`config.mk`:
```
export PLATFORM = asap7
export DESIGN_NAME = ram_sdp_be_flat
export DESIGN_NICKNAME = d
export VERILOG_FILES = /design/src/rtl/ram_pkg.sv /design/src/rtl/ram_sdp_be_if.sv /design/src/rtl/ram_clr_seq.sv /design/src/rtl/ram_sdp_be.sv /design/src/flat_wrapper.sv
export SDC_FILE = /design/constraint.sdc
export NUM_CORES = 1
export LEC_CHECK = 0
export ABC_CLOCK_PERIOD_IN_PS = 770
export BUFFER_PORTS_ARGS = -buffer_cell BUFx2_ASAP7_75t_R
export CAP_MARGIN = 15
export CORE_ASPECT_RATIO = 1.25
export CORE_MARGIN = 1.5
export CORE_UTILIZATION = 68
export CORNER = TC
export DETAILED_ROUTE_END_ITERATION = 8
export PLACE_DENSITY = 0.85
export SLEW_MARGIN = 20
export SYNTH_ARGS = -nofsm -noshare
export SYNTH_HDL_FRONTEND = slang
export SYNTH_SLANG_ARGS = --single-unit
```
`constraint.sdc`:
```
# times in ps, capacitances in fF
create_clock -name i_clk -period 770 [get_ports i_clk]
set_input_delay 154 -clock i_clk [delete_from_list [all_inputs] [get_ports i_clk]]
set_output_delay 154 -clock i_clk [all_outputs]
set_load 1 [all_outputs]
```
`src/rtl/ram_pkg.sv`:
```
// ram_pkg: shared types and constants for the byte-enabled simple-dual-port RAM
package ram_pkg;
    typedef enum logic {ST_CLEAR, ST_IDLE} state_t;
    localparam int RDW_OLD = 0;
    localparam int RDW_NEW = 1;
    function automatic int be_w(input int data_w);
        return data_w / 8;
    endfunction
endpackage

```
`src/rtl/ram_sdp_be_if.sv`:
```
// ram_sdp_be_if: write/read/clear bus of the simple-dual-port RAM
interface ram_sdp_be_if import ram_pkg::*; #(
    parameter int DATA_W = 8,
    parameter int ADDR_W = 6
) ();
    logic                      clr;
    logic                      we;
    logic [be_w(DATA_W)-1:0]   be;
    logic [ADDR_W-1:0]         waddr;
    logic [DATA_W-1:0]         data;
    logic                      re;
    logic [ADDR_W-1:0]         raddr;
    logic [DATA_W-1:0]         q;
    logic                      rvalid;
    logic                      busy;
    modport master (output clr, we, be, waddr, data, re, raddr, input q, rvalid, busy);
    modport slave  (input clr, we, be, waddr, data, re, raddr, output q, rvalid, busy);
endinterface

```
`src/rtl/ram_clr_seq.sv`:
```
// ram_clr_seq: CLEAR/IDLE sequencer that sweeps zeros through every address
module ram_clr_seq import ram_pkg::*; #(
    parameter int ADDR_W = 6
) (
    input  logic              i_clk,
    input  logic              i_rst_n,
    input  logic              i_clr,
    output logic              o_busy,
    output logic              o_clr_we,
    output logic [ADDR_W-1:0] o_clr_addr
);
    state_t            r_state;
    logic [ADDR_W-1:0] r_cnt;
    // restart the sweep on reset or request; leave CLEAR after the last address
    always_ff @(posedge i_clk or negedge i_rst_n) begin
        if (!i_rst_n) begin
            r_state <= ST_CLEAR;
            r_cnt   <= '0;
        end else if (i_clr) begin
            r_state <= ST_CLEAR;
            r_cnt   <= '0;
        end else if (r_state == ST_CLEAR) begin
            r_cnt <= r_cnt + 1'b1;
            if (&r_cnt) r_state <= ST_IDLE;
        end
    end
    assign o_busy     = r_state == ST_CLEAR;
    assign o_clr_we   = r_state == ST_CLEAR;
    assign o_clr_addr = r_cnt;
endmodule

```
`src/rtl/ram_sdp_be.sv`:
```
// ram_sdp_be: simple-dual-port RAM with byte enables, read valid, RDW policy and clear sweep
module ram_sdp_be import ram_pkg::*; #(
    parameter int DATA_W   = 8,
    parameter int ADDR_W   = 6,
    parameter int RDW_MODE = RDW_OLD
) (
    input  logic             i_clk,
    input  logic             i_rst_n,
    ram_sdp_be_if.slave      bus
);
    localparam int BE_W  = be_w(DATA_W);
    localparam int DEPTH = 1 << ADDR_W;
    logic [DATA_W-1:0] r_mem [DEPTH];
    logic [DATA_W-1:0] r_q;
    logic              r_rvalid;
    logic              w_busy;
    logic              w_clr_we;
    logic [ADDR_W-1:0] w_clr_addr;
    logic              w_uwe;
    logic              w_ure;
    logic              w_wr;
    logic [BE_W-1:0]   w_be;
    logic [ADDR_W-1:0] w_waddr;
    logic [DATA_W-1:0] w_wdata;
    logic [DATA_W-1:0] w_rdata;
    ram_clr_seq #(.ADDR_W(ADDR_W)) u_clr_seq (
        .i_clk      (i_clk),
        .i_rst_n    (i_rst_n),
        .i_clr      (bus.clr),
        .o_busy     (w_busy),
        .o_clr_we   (w_clr_we),
        .o_clr_addr (w_clr_addr)
    );
    // user accesses only count when idle and not pre-empted by a clear request
    assign w_uwe   = bus.we & ~w_busy & ~bus.clr;
    assign w_ure   = bus.re & ~w_busy & ~bus.clr;
    assign w_wr    = w_busy ? w_clr_we : w_uwe;
    assign w_be    = w_busy ? {BE_W{1'b1}} : bus.be;
    assign w_waddr = w_busy ? w_clr_addr : bus.waddr;
    assign w_wdata = w_busy ? '0 : bus.data;
    // byte-wise array write; the sweep writes full zero words
    always_ff @(posedge i_clk) begin
        for (int i = 0; i < BE_W; i++)
            if (w_wr && w_be[i]) r_mem[w_waddr][8*i +: 8] <= w_wdata[8*i +: 8];
    end
    // read word, with enabled write bytes forwarded in write-through mode
    always_comb begin
        w_rdata = r_mem[bus.raddr];
        for (int i = 0; i < BE_W; i++)
            if (RDW_MODE == RDW_NEW && w_uwe && bus.waddr == bus.raddr && bus.be[i])
                w_rdata[8*i +: 8] = bus.data[8*i +: 8];
    end
    // registered read port; Q holds when no read is accepted
    always_ff @(posedge i_clk or negedge i_rst_n) begin
        if (!i_rst_n) begin
            r_q      <= '0;
            r_rvalid <= 1'b0;
        end else begin
            r_rvalid <= w_ure;
            if (w_ure) r_q <= w_rdata;
        end
    end
    assign bus.q      = r_q;
    assign bus.rvalid = r_rvalid;
    assign bus.busy   = w_busy;
endmodule

```
`src/flat_wrapper.sv`:
```
// flat-port wrapper written by rule: the top's interface ports become plain ports
module ram_sdp_be_flat import ram_pkg::*;
#(
    parameter int DATA_W   = 8,
    parameter int ADDR_W   = 6,
    parameter int RDW_MODE = RDW_OLD
)
  (i_clk, i_rst_n, bus_clr, bus_we, bus_be, bus_waddr, bus_data, bus_re, bus_raddr, bus_q, bus_rvalid, bus_busy);
  ram_sdp_be_if #(.DATA_W(DATA_W), .ADDR_W(ADDR_W)) bus_i ();
  input  logic i_clk;
  input  logic i_rst_n;
  input wire logic [$bits(bus_i.clr)-1:0] bus_clr;
  input wire logic [$bits(bus_i.we)-1:0] bus_we;
  input wire logic [$bits(bus_i.be)-1:0] bus_be;
  input wire logic [$bits(bus_i.waddr)-1:0] bus_waddr;
  input wire logic [$bits(bus_i.data)-1:0] bus_data;
  input wire logic [$bits(bus_i.re)-1:0] bus_re;
  input wire logic [$bits(bus_i.raddr)-1:0] bus_raddr;
  output wire logic [$bits(bus_i.q)-1:0] bus_q;
  output wire logic [$bits(bus_i.rvalid)-1:0] bus_rvalid;
  output wire logic [$bits(bus_i.busy)-1:0] bus_busy;
  assign bus_i.clr = bus_clr;
  assign bus_i.we = bus_we;
  assign bus_i.be = bus_be;
  assign bus_i.waddr = bus_waddr;
  assign bus_i.data = bus_data;
  assign bus_i.re = bus_re;
  assign bus_i.raddr = bus_raddr;
  assign bus_q = bus_i.q;
  assign bus_rvalid = bus_i.rvalid;
  assign bus_busy = bus_i.busy;
  ram_sdp_be #(.DATA_W(DATA_W), .ADDR_W(ADDR_W), .RDW_MODE(RDW_MODE)) u_core (.i_clk(i_clk), .i_rst_n(i_rst_n), .bus(bus_i));
endmodule
```
==> qor.yml <==
numCtsBuffers: 26
drc: 0
drtIter0Drc: 635
p_sw_uw: 400
ctsRootBufferMaster: "BUFx8"
synth_top_area_cell: "DFFHQNx1"
worstPathRequired_ps: 852
maxSlewHeadroom: 0.0306
post-place-ws_ps: 207
comb_power_share: 0.117
path_class: "reg -> reg"
area_growth_pct: 1.24
clock-sinks: 528
hold_slack_ps: 53.5
cp-end-kind: "flop"
rsz0062_at_grt: "no"
vdd_drop_max_mv: 3.91
timing.final.hold_violations: 0
overflow: 0
port_buffers: 35
sw_frac_of_total: 0.236
insertedDiodeCount: 0
power.leakage_nw: 342
power_frac_seq: 0.534
synth_flop_cell: "DFFHQNx1"
fin_crit_sh: 0.675
crit_path_max_incr_delay_ps: 106
slew_viol_final: 0
crit_family: "simple AND/OR/NAND/NOR gates"
clock_skew_ps: 11.9
ant_nets: 0
ys_ff_latch: 528
core_um2: 529
via_per_inst: 8.28
internal_power_mw: 1.30
worst_path_max_delay_cell: "DFFASRHQNx1"
power_per_cell_area_mw_per_mm2: 4630
cts_tree: "built"
clkSlewWorstSetupHoldPaths_ps: 19
synth_area_per_cell_um2: 0.126
async_flop_share: 0.0303
path_cells: "INVx2 > AND2x2 > AO32x1 > AND2x2 > NAND2x1 > NOR2x1 > AOI21x1"
arrival_ps: 602
hpwl_mm: 4.75
wl_per_cell_um: 2.62
synth_area_um2: 362
grt_max_degree: 110
yosys_warnings: 1
final_nets: 2775
tightest_slew_ps: 310
die_width_um: 23.6
startpoint: "u_core.u_clr_seq.r_state"
drt-pass1-iter-count: 5
wl_mm: 7.74
yosys.area.top_type_share: 0.412
critical_path.max_fanout: 47
synth_cells: 2883
status: "completed"
reg2reg_from: "u_core.u_clr_seq.r_state"
crit_buf_inv: 1
fin_crit_ps: 520
crit_top_cell: "AND2x2"
final_layout_size_suffix_gt1_frac: 0.252
die-area_um2: 681
hp-class: "reg -> reg"
synth_common_cells: "512 x DFFHQNx1, 466 x NAND2x1, 369 x AO21x1"
ctsHoldBuffers: 0
drv_cap: 0
vias: 24500
clock_power_share: 0.349
holdCritStartpoint: "u_core.r_mem[20][4]"
seq_area_frac_synth: 0.429
startpoint_type: "flop"
synthDistinctLibCells: 32
ios: 36
gp_congestion: 0.586
worstSkewPairLatency_ps: 100
max_clock_freq_ghz: 1.92
grt_pass1_wl_mm: 11.8
post_cts_resized: 0
grt_pass1_vias: 21800
yosysMostFrequentCell: "DFFHQNx1"
die_h_um: 28.8
grt_use_total: 0.132
post-cts-setup-buffer-count: 0
fp-row-count: 95
h-tree-depth: 1
layout_setup_ws_ps: 250
synthTopCellsByArea: "DFFHQNx1 41%, NAND2x1 11%, AO21x1 8.9%, OA21x2 7.5%, OA211x2 7.2%"
clockBufferDepth: 3
initial_core_util: 0.685
tns_ps: 0
setup_violations: 0
==> power groups by stage <==
stage          combinational [mW]  clock [mW]  sequential, mW
4_1_cts                     0.196       0.590           0.908
5_1_grt                     0.205       0.612           0.907
3_5_place_dp                0.195           0           0.935
2_1_floorplan               0.174           0           0.931
3_3_place_gp                0.194           0           0.934
6_report                    0.199       0.592           0.906
==> registers in the layout, indices dropped and copies added (netlist names) <==
register                     flops
u_core.bus.q                     8
u_core.bus.rvalid                1
u_core.r_mem                   512
u_core.u_clr_seq.o_clr_addr      6
u_core.u_clr_seq.r_state         1
==> area by class of cell <==
class / instances / area [um2]
clock buffers: 43 / 11.5
clock inverters: 4 / 0.292
fillers: 2595 / 162
inverters: 244 / 10.7
multi-input cells: 1877 / 178
flip-flops and latches: 528 / 155
well taps: 190 / 5.54
tie cells: 16 / 0.700
repair buffers: 56 / 4.72
==> worst paths after layout <==
check,end,slack [ps],depth (start not counted)
setup / recovery,u_core.r_mem[12][0],250,7
hold reg to reg,u_core.r_mem[20][4],53,1
hold / removal,u_core.r_mem[20][4],53,1
min in group asynchronous,u_core.u_clr_seq.o_clr_addr[2],58,1
setup reg to reg,u_core.r_mem[12][0],250,7
max in group asynchronous,u_core.bus.q[4],680,1
==> cell usage in the layout (no fill, tap or decap), types with 18 or more instances in the layout <==
master    netlist  final
DFFHQNx1      512    512
OA21x2        265    265
AND3x1         83     83
NOR2x1        261    261
NAND2x1       466    466
BUFx3          49     18
OR2x2          22     22
OR4x1          38     38
OR3x1          27     27
BUFx2         177     38
OA211x2       225    225
BUFx16f         0     24
AND2x2         67     67
AO21x1        369    369
INVx1         240    240
==> per-stage QoR <==
step	area, um2	utilization	total power [mW]	cells
floorplan	363	-	1.11	2898
global placement	355	0.671	1.13	2911
detailed placement	355	0.671	1.13	2911
CTS	367	0.693	1.69	2958
global route	367	0.693	1.72	2958
finish	367	0.693	1.70	2958
==> cells by family (layout without fill, tap and decap cells) <==
kind of cell,count (synthesis),in the layout,share of synthesized area
compound gates,901,901,0.253
xor+xnor,3,3,0.00133
simple gates,973,973,0.237
buf+inv,477,347,0.0800
flops,528,528,0.429
other cells,1,16,0.000121
==> per-layer routing <==
| layer | vias to the layer above | wire (um) | track usage |
|---|---|---|---|
| M4 | 107 | 948 | 0.0232 |
| M3 | 1761 | 4000 | 0.292 |
| M2 | 13400 | 2640 | 0.301 |
| M7 | - | 0 | 0 |
| M6 | 0 | 0 | 0 |
| M5 | 0 | 150 | 0.0199 |
| M1 | 9283 | - | - |
Power figures use the tool's default switching activity.
